[src/rtl/spi_frame_rx.sv]
// SPI mode-0 frame receiver: pad sync, deserialise, valid/ready write out.
// Optional readback path enabled by defining SPI_READBACK_EN.
module spi_frame_rx #(
  parameter int SYNC_STAGES = 2,
  parameter int ADDR_W      = 7,
  parameter int DATA_W      = 8
) (
  input  logic              clk,
  input  logic              rst,
  input  logic              sclk,
  input  logic              ncs,
  input  logic              copi,
`ifdef SPI_READBACK_EN
  output logic [ADDR_W-1:0] rd_addr,
  input  logic [DATA_W-1:0] rd_data,
  output logic              cipo,
`endif
  output logic              wr_valid,
  input  logic              wr_ready,
  output logic [ADDR_W-1:0] wr_addr,
  output logic [DATA_W-1:0] wr_data,
  output logic              frame_err,
  output logic              overrun
);

  localparam int FRAME_LEN = 1 + ADDR_W + DATA_W;
  localparam int CNT_W     = $clog2(FRAME_LEN + 2);
  localparam int PW        = $clog2(SYNC_STAGES + 1);

  typedef enum logic [1:0] {
    WAIT_IDLE,
    IDLE,
    SHIFT,
    COMMIT
  } state_t;

  state_t state, state_n;

  logic [SYNC_STAGES-1:0] sclk_q, ncs_q, copi_q;
  logic                   sclk_d, ncs_d;
  logic [PW-1:0]          prime_cnt;
  logic [CNT_W-1:0]       cnt;
  logic [FRAME_LEN-1:0]   sh;

  logic sclk_s, ncs_s, copi_s;
  logic sclk_rise, ncs_rise, ncs_fall;
  logic primed, shift_en, clr_cnt, err_ev;
  logic commit_wr, can_load;

  assign sclk_s    = sclk_q[SYNC_STAGES-1];
  assign ncs_s     = ncs_q[SYNC_STAGES-1];
  assign copi_s    = copi_q[SYNC_STAGES-1];
  assign sclk_rise = sclk_s & ~sclk_d;
  assign ncs_rise  = ncs_s & ~ncs_d;
  assign ncs_fall  = ~ncs_s & ncs_d;
  assign primed    = (prime_cnt == PW'(SYNC_STAGES));
  assign commit_wr = (state == COMMIT) && sh[FRAME_LEN-1];
  assign can_load  = !wr_valid || wr_ready;

  // Pad synchronisers plus one delay flop for edge detection
  always_ff @(posedge clk or posedge rst) begin
    if (rst) begin
      sclk_q <= '0;
      ncs_q  <= '1;
      copi_q <= '0;
      sclk_d <= 1'b0;
      ncs_d  <= 1'b1;
    end else begin
      sclk_q <= {sclk_q[SYNC_STAGES-2:0], sclk};
      ncs_q  <= {ncs_q[SYNC_STAGES-2:0], ncs};
      copi_q <= {copi_q[SYNC_STAGES-2:0], copi};
      sclk_d <= sclk_s;
      ncs_d  <= ncs_s;
    end
  end

  // Sync outputs still hold reset values until the chain has refilled
  always_ff @(posedge clk or posedge rst) begin
    if (rst)
      prime_cnt <= '0;
    else if (!primed)
      prime_cnt <= prime_cnt + PW'(1);
  end

  // State register
  always_ff @(posedge clk or posedge rst) begin
    if (rst) state <= WAIT_IDLE;
    else     state <= state_n;
  end

  // Next-state and frame control
  always_comb begin
    state_n  = state;
    shift_en = 1'b0;
    clr_cnt  = 1'b0;
    err_ev   = 1'b0;
    unique case (state)
      WAIT_IDLE: begin
        if (primed && ncs_s && ncs_d) state_n = IDLE;
      end
      IDLE: begin
        if (ncs_fall) begin
          clr_cnt = 1'b1;
          state_n = SHIFT;
        end
      end
      SHIFT: begin
        if (ncs_rise) begin
          if (cnt == CNT_W'(FRAME_LEN)) begin
            state_n = COMMIT;
          end else begin
            err_ev  = 1'b1;
            state_n = IDLE;
          end
        end else if (sclk_rise && !ncs_s) begin
          shift_en = 1'b1;
        end
      end
      COMMIT:  state_n = IDLE;
      default: state_n = WAIT_IDLE;
    endcase
  end

  // Bit counter (saturating one past a full frame) and shift register
  always_ff @(posedge clk or posedge rst) begin
    if (rst) begin
      cnt <= '0;
      sh  <= '0;
    end else if (clr_cnt) begin
      cnt <= '0;
    end else if (shift_en) begin
      sh <= {sh[FRAME_LEN-2:0], copi_s};
      if (cnt != CNT_W'(FRAME_LEN + 1)) cnt <= cnt + CNT_W'(1);
    end
  end

  // Write transaction register and status pulses
  always_ff @(posedge clk or posedge rst) begin
    if (rst) begin
      wr_valid  <= 1'b0;
      wr_addr   <= '0;
      wr_data   <= '0;
      frame_err <= 1'b0;
      overrun   <= 1'b0;
    end else begin
      frame_err <= err_ev;
      overrun   <= commit_wr && !can_load;
      if (commit_wr && can_load) begin
        wr_valid <= 1'b1;
        wr_addr  <= sh[DATA_W +: ADDR_W];
        wr_data  <= sh[DATA_W-1:0];
      end else if (wr_valid && wr_ready) begin
        wr_valid <= 1'b0;
      end
    end
  end

`ifdef SPI_READBACK_EN
  logic              sclk_fall, rd_hit, rd_load, rd_act;
  logic [DATA_W-1:0] rd_sh;

  assign sclk_fall = ~sclk_s & sclk_d;
  assign rd_hit    = shift_en && (cnt == CNT_W'(ADDR_W))
                     && !sh[ADDR_W-1];

  // Read address capture, then serialise rd_data on SCLK falls
  always_ff @(posedge clk or posedge rst) begin
    if (rst) begin
      rd_addr <= '0;
      rd_load <= 1'b0;
      rd_act  <= 1'b0;
      rd_sh   <= '0;
      cipo    <= 1'b0;
    end else begin
      rd_load <= rd_hit;
      if (rd_hit) rd_addr <= {sh[ADDR_W-2:0], copi_s};
      if (ncs_rise) begin
        rd_act <= 1'b0;
        rd_sh  <= '0;
        cipo   <= 1'b0;
      end else if (rd_load) begin
        rd_act <= 1'b1;
        rd_sh  <= rd_data;
        cipo   <= rd_data[DATA_W-1];
      end else if (rd_act && sclk_fall && (state == SHIFT)
                   && (cnt >= CNT_W'(ADDR_W + 2))) begin
        rd_sh <= {rd_sh[DATA_W-2:0], 1'b0};
        cipo  <= rd_sh[DATA_W-2];
      end
    end
  end
`endif

endmodule

[config.mk]
export PLATFORM = ihp-sg13g2
export DESIGN_NAME = spi_frame_rx
export DESIGN_NICKNAME = d
export VERILOG_FILES = /design/src/rtl/spi_frame_rx.sv
export SDC_FILE = /design/constraint.sdc
export NUM_CORES = 1
export LEC_CHECK = 0
export BUFFER_PORTS_ARGS = -buffer_cell sg13g2_buf_2
export CORE_MARGIN = 30
export CORE_UTILIZATION = 56
export DETAILED_ROUTE_END_ITERATION = 6
export HOLD_SLACK_MARGIN = 0.03
export PLACE_DENSITY = 0.77
export SKIP_LAST_GASP = 1
export SYNTH_ARGS = -nofsm -noshare
export SYNTH_HDL_FRONTEND = slang
export SYNTH_SLANG_ARGS = --single-unit
export TNS_END_PERCENT = 5
[constraint.sdc]
create_clock -name clk -period 1.6 [get_ports clk]
set_input_delay 0.24 -clock clk [delete_from_list [all_inputs] [get_ports clk]]
set_output_delay 0.24 -clock clk [all_outputs]
set_load 0.02 [all_outputs]
=== After elaboration in Yosys (flattened, before gate mapping) ===
Index checks and enable logic that the tools add are counted.

* ROM bits: 0
* Register bits after elaboration: 51
* Bits in latches: 0
* Memories: 0
* Bits of input ports: 6
* Word-level logic and storage cells: 68
* Output and inout bits: 18
* Memory bits (writable): 0

* Equal/unequal tests: 9
* Muxes and demuxes: 18
* Divide/modulo/power cells: 0
* $mul: 0
* Reductions and logical operators: 18
* $lt $le $gt $ge: 0
* Shift-type cells: 0
* Bitwise operators: 7
* Add/subtract/negate cells: 2

{| class="wikitable"
|+ Operator list
! kind !! count
|-
| $mux 5 || 3
|-
| $mux 1 || 10
|-
| $mux 2 || 4
|-
| $pmux 2 s4 || 1
|-
| $logic_and 1x1->1 || 7
|-
| $eq 2x2->1 const B || 3
|-
| $ne 2x2->1 const B || 3
|-
| $reduce_bool 2->1 || 3
|-
| $add 5x1->5 const B || 1
|-
| $eq 5x5->1 const B || 1
|-
| $ne 5x5->1 const B || 1
|-
| $not 1->1 || 4
|-
| $reduce_and 2->1 || 2
|-
| $and 1x1->1 || 3
|-
| $logic_not 1->1 || 3
|-
| $reduce_and 3->1 || 1
|-
| $add 2x1->2 const B || 1
|-
| $eq 2x1->1 const B || 1
|-
| $logic_not 2->1 || 1
|-
| $logic_or 1x1->1 || 1
|}

=== Depth between registers and ports, before layout ===
Gate-level depths: netlist (run 1).

* Word-level depth: 8
* Depth in mapped cells: 6
* Mapped depth without buffers: 4

=== Worst setup path after synthesis (run 1) ===
No wires, ideal clock.

* Path kind: reg-to-reg
* Start point: register ncs_q[1]
* End point: register sh[15]
* Data required time: 1.478 ns
* Clock period less this slack: 0.907 ns
* Setup slack: 0.693 ns
* Library setup time: 0.122 ns
* Arrival: 0.785 ns
* Path buffers: 2
* Cell stages (with the launch flop): 6
* Cells stage by stage: dfrbpq_1 > nand3b_1 > nor2_2 > buf_8 > buf_16 > mux2_1

* Word-level cells in the longest chain between the ends: 6
* Elaborated cells on any way between the ends: 12
* Those cells by class: 5 x mux; 4 x bitwise; 3 x reduce/logical

{| class="wikitable"
|+ Ends and longest elaborated chain
! what !! RTL line !! RTL
|-
| start: declaration || 39 || <nowiki>logic [SYNC_STAGES-1:0] sclk_q, ncs_q, copi_q;</nowiki>
|-
| start signal: assignment || 70 || <nowiki>ncs_q <= {ncs_q[SYNC_STAGES-2:0], ncs};</nowiki>
|-
| $logic_not 1->1 / $not 1->1 (equally long branches) || 115, 55 ||
|-
| $logic_and 1x1->1 / $and 1x1->1 (equally long branches) || 115, 55 ||
|-
| $mux 1, on equally long branches || 115, 102 ||
|-
| $mux 1, on equally long branches || 108, 97 ||
|-
| $mux 1 / $not 1->1 (equally long branches) || - ||
|-
| $reduce_and 2->1 (no source line) (*) || - ||
|-
| end signal: assignment || 132 || <nowiki>sh <= {sh[FRAME_LEN-2:0], copi_s};</nowiki>
|-
| end: declaration || 43 || <nowiki>logic [FRAME_LEN-1:0] sh;</nowiki>
|}

Mark *: on every way between the ends. The rest lies on a longest branch, timed or not.
A chain may end at the register's enable or synchronous reset.

=== Worst setup path after layout (run 1) ===
* Start point: register ncs_q[1]
* End point: register sh[5]

Same word-level chain as after synthesis.

==> results of run 1 <==
## flip-flops by register name, indices dropped and copies added, names as in the netlist, 2 cells and up
name / flops
ncs_q: 2
wr_addr: 7
wr_data: 8
sclk_q: 2
state: 2
cnt: 5
prime_cnt: 2
copi_q: 2
sh: 16
## per-layer routing
layer   up-vias  track usage (%)
Metal1      596                -
Metal2      514             8.56
Metal3       17             5.87
Metal4        0                0
Metal5        -                0
## worst min path at each step
stage	start	to	slack, ns	depth (start not counted)
CTS	copi	copi_q[0]	0.08	1
floorplan	copi_q[0]	copi_q[1]	0.18	0
global placement	sclk_q[0]	sclk_q[1]	0.19	0
detailed placement	ncs_q[0]	ncs_q[1]	0.18	0
global route	copi	copi_q[0]	0.07	1
finish	copi	copi_q[0]	0.1	1
## critical path, cell delays in order (launching register included)
cell and delay (ns):
dfrbpq_1 0.25, nand3b_1 0.20, nor2_2 0.21, buf_1 0.25
mux2_2 0.22
## logic make-up after synthesis
kind of cell / Yosys count / synth area share, %
AOI/OAI and AO/OA: 7 / 1.79
xor gates and xnor gates: 4 / 1.59
buffers and inverters: 11 / 3.98
DFF: 51 / 68.5
muxes: 32 / 16.3
and+or+nand+nor: 32 / 7.86
## placed cells by master (no fill, tap or decap)
cell type | netlist | final
and3_1 | 1 | 1
nand2_1 | 7 | 7
xnor2_1 | 3 | 3
and2_1 | 1 | 1
nor2_1 | 8 | 8
buf_4 | 1 | 9
nor2_2 | 1 | 1
o21ai_1 | 4 | 4
xor2_1 | 1 | 1
nand3_1 | 1 | 1
mux2_2 | 7 | 7
a22oi_1 | 1 | 1
buf_1 | 0 | 12
dfrbpq_1 | 51 | 51
nand2b_1 | 2 | 2
nand3b_1 | 1 | 1
nand2_2 | 1 | 1
inv_1 | 7 | 12
nand2b_2 | 1 | 1
buf_2 | 0 | 24
a21oi_1 | 2 | 2
nor2b_1 | 3 | 3
mux2_1 | 25 | 25
nor3_1 | 1 | 1
nor4_1 | 4 | 4
## through the flow
stage,instance area (sq um),setup WS [ns],hold slack [ns],util (%)
after global routing,4000,0.267,0.0659,62.9
final,4000,0.355,0.0959,62.9
after CTS,4000,0.361,0.0840,62.9
after global placement,3840,0.378,0.185,60.4
after detailed placement,3840,0.357,0.185,60.4
after floorplan,3650,0.260,0.184,-
## cell type report
class / count / area (sq um) / area share (%)
clock buffers: 9 / 131 / 3.26
flip-flops and latches: 51 / 2500 / 62.4
repair buffers: 36 / 305 / 7.62
clock inverters: 5 / 27.2 / 0.680
multi-input cells: 75 / 1000 / 25.1
inverters: 7 / 38.1 / 0.952
## power breakdown
| part | internal, mW | switching, mW | total [mW] |
|---|---|---|---|
| logic | 0.0339 | 0.0392 | 0.0731 |
| registers | 1.76 | 0.0245 | 1.78 |
| clock network | 0.217 | 0.265 | 0.482 |
| total | 2.01 | 0.329 | 2.34 |
==> impl_metrics.py, run 1 <==
metrics = {
    "clocking": {
        "clk_path_buf_depth": 2,
        "clk_pin_slew_ns": 0.05,
        "cts-root-buf": "buf_4",
        "numCtsBuffers": 9,
        "postCtsSetupBuffers": 0,
        "clock_latency_ns": 0.23,
        "htreeDepth": 3,
        "postCtsHoldBufs": 0,
        "cts_tree": "built",
        "cts.sink_count": 51,
        "cts-resized-gates": 0,
    },
    "detailed_routing": {
        "drt-metal2-wl_um": 2520,
        "postRouteAntennaNets": 0,
        "dr.pass1.iters": 4,
        "dr_wl_metal3_um": 2240,
        "wl_metal4_um": 50,
        "viasPerCell": 6.16,
        "drt-wirelength-per-cell_um": 26.3,
        "dr.first_iter.drc_count": 52,
        "vias": 1127,
        "drc": 0,
        "topRoutingLayerUsed": "Metal4",
        "drt_wl_total_um": 4810,
    },
    "job": {
        "max_cap_violations": 0,
    },
    "floorplan": {
        "die_h_um": 141,
        "die_area_sq_um": 19800,
        "row_count": 21,
        "coreArea_sq_um": 6360,
        "tapCellCount": 0,
        "start_util_pct": 57.3,
        "ios": 24,
        "die_x_um": 141,
    },
    "min_path": {
        "hp-class": "in2reg",
    },
    "setup_path": {
        "cp-endpoint": "sh[5]",
        "cp_max_fo": 8,
        "crit_path_end_kind": "register",
        "startpoint": "ncs_q[1]",
        "r2r-end": "sh[5]",
        "rrSetupSlack_ns": 0.35,
        "critPathKind": "reg2reg",
        "cp-start-kind": "register",
        "critPathRequiredTime_ns": 1.71,
        "r2r-start": "ncs_q[1]",
        "rr_worst_depth": 4,
        "crit_arrival_ns": 1.36,
    },
    "logic_synthesis": {
        "synth_most_common_cell": "dfrbpq_1",
        "synth_fp_nets": 143,
        "ys_types": 25,
        "synth.avg_cell_area_sq_um": 26.6,
        "ys_warn_count": 1,
        "synth_ff_type": "dfrbpq_1",
        "synth_top_area_share_pct": 68.5,
        "ys_ff_latch": 51,
        "synth_largest_area_cell": "dfrbpq_1",
        "ys_seq_area_share_pct": 68.5,
        "synth_cells": 137,
        "synthTopCellsByCount": "51 x dfrbpq_1, 25 x mux2_1, 8 x nor2_1",
        "syn_area_sq_um": 3650,
        "synth_area_leaders": "dfrbpq_1 69%, mux2_1 12%, mux2_2 3.8%",
    },
    "placed_design": {
        "routabilityCongestion": 0.501,
        "portBuffers": 23,
        "post-place-cells": 169,
        "hpwl_um": 3620,
    },
    "sta": {
        "maxSlewViolCount": 0,
        "clock_skew_ns": 0.00423,
        "max_slew.worst_pin.slew_ns": 0.329,
        "fin_tns_setup_ns": 0,
        "slew_headroom_pct": 86.9,
        "fmax_ghz": 0.803,
        "setup_viol": 0,
        "drv_fanout": 0,
        "fin_crit_ns": 1.25,
        "finalCritPeriodShare_pct": 77.8,
        "rsz0062_at_grt": "false",
        "hold_viol": 0,
    },
    "power_and_ir_drop": {
        "p_leak_nw": 172,
        "vdd_ir_drop_max_mv": 5.23,
        "cellPowerDensity_nw_per_um2": 584,
        "totalPowerFinal_mw": 2.34,
    },
    "grt": {
        "grt_pass1_wl_um": 7610,
        "overflow": 0,
        "track_usage_pct": 3.54,
        "grt_pass1_vias": 1190,
        "grt_max_degree": 9,
        "antenna_found_initial": 0,
    },
    "layout": {
        "drive_above_1_share_pct": 23.5,
        "area_delta_synth_final_pct": 9.75,
        "final_cells": 183,
        "nets": 186,
        "fillCellCount": 292,
        "diodes": 0,
    },
    "status": {
        "status": "complete, no violations",
    },
}
Note: power is estimated with default switching activity, not from simulation.
==> run 2, diff against run 1 <==
- CORE_UTILIZATION: 56 -> 51
- PLACE_DENSITY: 0.77 -> 0.74
- clock period: 1.6 -> 1.1 ns (I/O delays scaled with it)
==> run 2 against run 1 <==
Against the previous run:
- flip-flop and latch count unchanged
- total power grew 46%
- hold slack better by 0.050 ns
- die area increased by 5.6%
- global-route usage fell by 0.12 points
- fmax grew 23%
- via count rose by 2.4%
- register-to-register slack worse by 0.27 ns
- critical path depth rose by 1
- worst setup slack got worse by 0.27 ns
- sequential share of layout area fell by 1.8 points
==> impl_metrics.py, run 2 (synthesis results as in run 1) <==
metrics = {
    "placed_design": {
        "placed_area_sq_um": 3900,
        "hpwl_um": 3920,
        "post-place-cells": 172,
        "portBuffers": 23,
        "routabilityCongestion": 0.503,
        "preCtsSetupSlack_ns": 0.0485,
    },
    "layout": {
        "multi_input_area_sq_um": 1000,
        "final_cells": 191,
        "fillCellCount": 344,
        "reg_top3": "sh: 16 flops, wr_data: 8 flops, wr_addr: 7 flops",
        "finalInstanceArea_sq_um": 4120,
        "diodes": 0,
        "layout_common_cells": "51 x dfrbpq_1, 27 x buf_2, 25 x mux2_1, 12 x buf_1, 11 x inv_1",
        "final_util_pct": 59.0,
        "drive_above_1_share_pct": 25.7,
        "top_register": "sh",
        "layout_commonest_cell": "dfrbpq_1",
        "nets": 194,
        "area_delta_synth_final_pct": 12.9,
        "largest_reg_flops": 16,
        "seq_area_sq_um": 2500,
    },
    "sta": {
        "fmax_ghz": 0.988,
        "finalCritPeriodShare_pct": 92.0,
        "rsz0062_at_grt": "false",
        "fin_crit_ns": 1.01,
        "clock_skew_ns": 0.00484,
        "fin_tns_setup_ns": 0,
        "drv_fanout": 0,
        "maxSlewViolCount": 0,
        "fin_hold_ws_ns": 0.146,
        "hold_viol": 0,
        "max_slew.worst_pin.slew_ns": 0.357,
        "slew_headroom_pct": 85.8,
        "layout_setup_ws_ns": 0.0882,
        "setup_viol": 0,
    },
    "grt": {
        "grt_max_degree": 9,
        "antenna_found_initial": 0,
        "track_usage_pct": 3.42,
        "overflow": 0,
        "grt_pass1_vias": 1275,
        "grt_pass1_wl_um": 7980,
    },
    "status": {
        "status": "complete, no violations",
    },
    "power_and_ir_drop": {
        "p_leak_nw": 205,
        "cellPowerDensity_nw_per_um2": 830,
        "vdd_ir_drop_max_mv": 9.60,
        "totalPowerFinal_mw": 3.42,
    },
    "floorplan": {
        "ios": 24,
        "die_area_sq_um": 20900,
        "die_h_um": 145,
        "coreArea_sq_um": 6990,
        "die_x_um": 145,
        "row_count": 22,
        "tapCellCount": 0,
        "start_util_pct": 52.2,
    },
    "clocking": {
        "numCtsBuffers": 9,
        "cts-resized-gates": 0,
        "htreeDepth": 3,
        "cts.sink_count": 51,
        "clk_pin_slew_ns": 0.05,
        "cts_tree": "built",
        "cts-root-buf": "buf_4",
        "clock_latency_ns": 0.23,
        "clk_path_buf_depth": 2,
    },
    "detailed_routing": {
        "topRoutingLayerUsed": "Metal4",
        "dr.pass1.iters": 4,
        "dr.first_iter.drc_count": 73,
        "viasPerCell": 6.04,
        "drt-wirelength-per-cell_um": 26.3,
        "drt_wl_total_um": 5030,
        "drc": 0,
        "dr_wl_metal3_um": 2210,
        "vias": 1154,
        "drt-metal2-wl_um": 2790,
        "postRouteAntennaNets": 0,
        "wl_metal4_um": 29,
    },
    "setup_path": {
        "critPathMaxStageDelay_ns": 0.22,
        "cp-start-kind": "register",
        "crit_path_end_kind": "register",
        "critPathKind": "reg2reg",
        "cp_max_fo": 7,
        "critPathRequiredTime_ns": 1.22,
        "slowest_stage": "dfrbpq_1",
        "path_cells": "nand2b_2 -> nor2_2 -> buf_2 -> nor2b_1 -> o21ai_1",
        "crit_arrival_ns": 1.13,
    },
    "min_path": {
        "hp-class": "in2reg",
    },
    "job": {
        "max_cap_violations": 0,
    },
}
[run 2: cell types whose count changed in the layout (fill, tap and decap cells not counted)]
cell and change:
dlygate4sd3_1 +3, inv_2 +1, inv_1 -1, buf_8 +1
buf_4 +1, buf_2 +3
[run 2: repair_timing]
action,4_1_cts,5_1_grt
endpoints found under the hold margin,3,0
hold buffers,3,0
setup endpoints to repair,0,2
setup buffers,0,2
[run 2: final timing paths]
| kind | startpoint | end | slack [ns] | cells past startpoint |
|---|---|---|---|---|
| min in group asynchronous | rst | sh[15] | 0.18 | 2 |
| setup reg to reg | state[0] | cnt[0] | 0.09 | 5 |
| hold reg to reg | sclk_q[0] | sclk_q[1] | 0.20 | 0 |
| hold / removal | wr_ready | overrun | 0.15 | 3 |
| setup / recovery | state[0] | cnt[0] | 0.09 | 5 |
| max in group asynchronous | rst | sh[11] | 0.56 | 4 |
[run 2: worst max-delay path, delay by kind of cell (launching register included)]
kind | cells | cell delay (ns)
AND/OR/NAND/NOR | 3 | 0.44
flip-flops | 1 | 0.22
buffers and inverters | 1 | 0.16
AO/OA/AOI/OAI | 1 | 0.07
[run 2: layout make-up]
class	count	area share, %
multi-input cells	75	24.4
repair buffers	44	10.2
clock inverters	5	0.661
flip-flops and latches	51	60.7
clock buffers	9	3.17
inverters	7	0.969
[run 2: power breakdown]
part | internal, mW | switching (mW)
Clock | 0.315 | 0.391
Combinational | 0.0613 | 0.0624
Sequential | 2.56 | 0.0322
[run 2: routing by layer]
metal	track usage, %	up-vias
Metal4	0	0
Metal5	0	-
Metal2	8.56	528
Metal1	-	614
Metal3	5.45	12
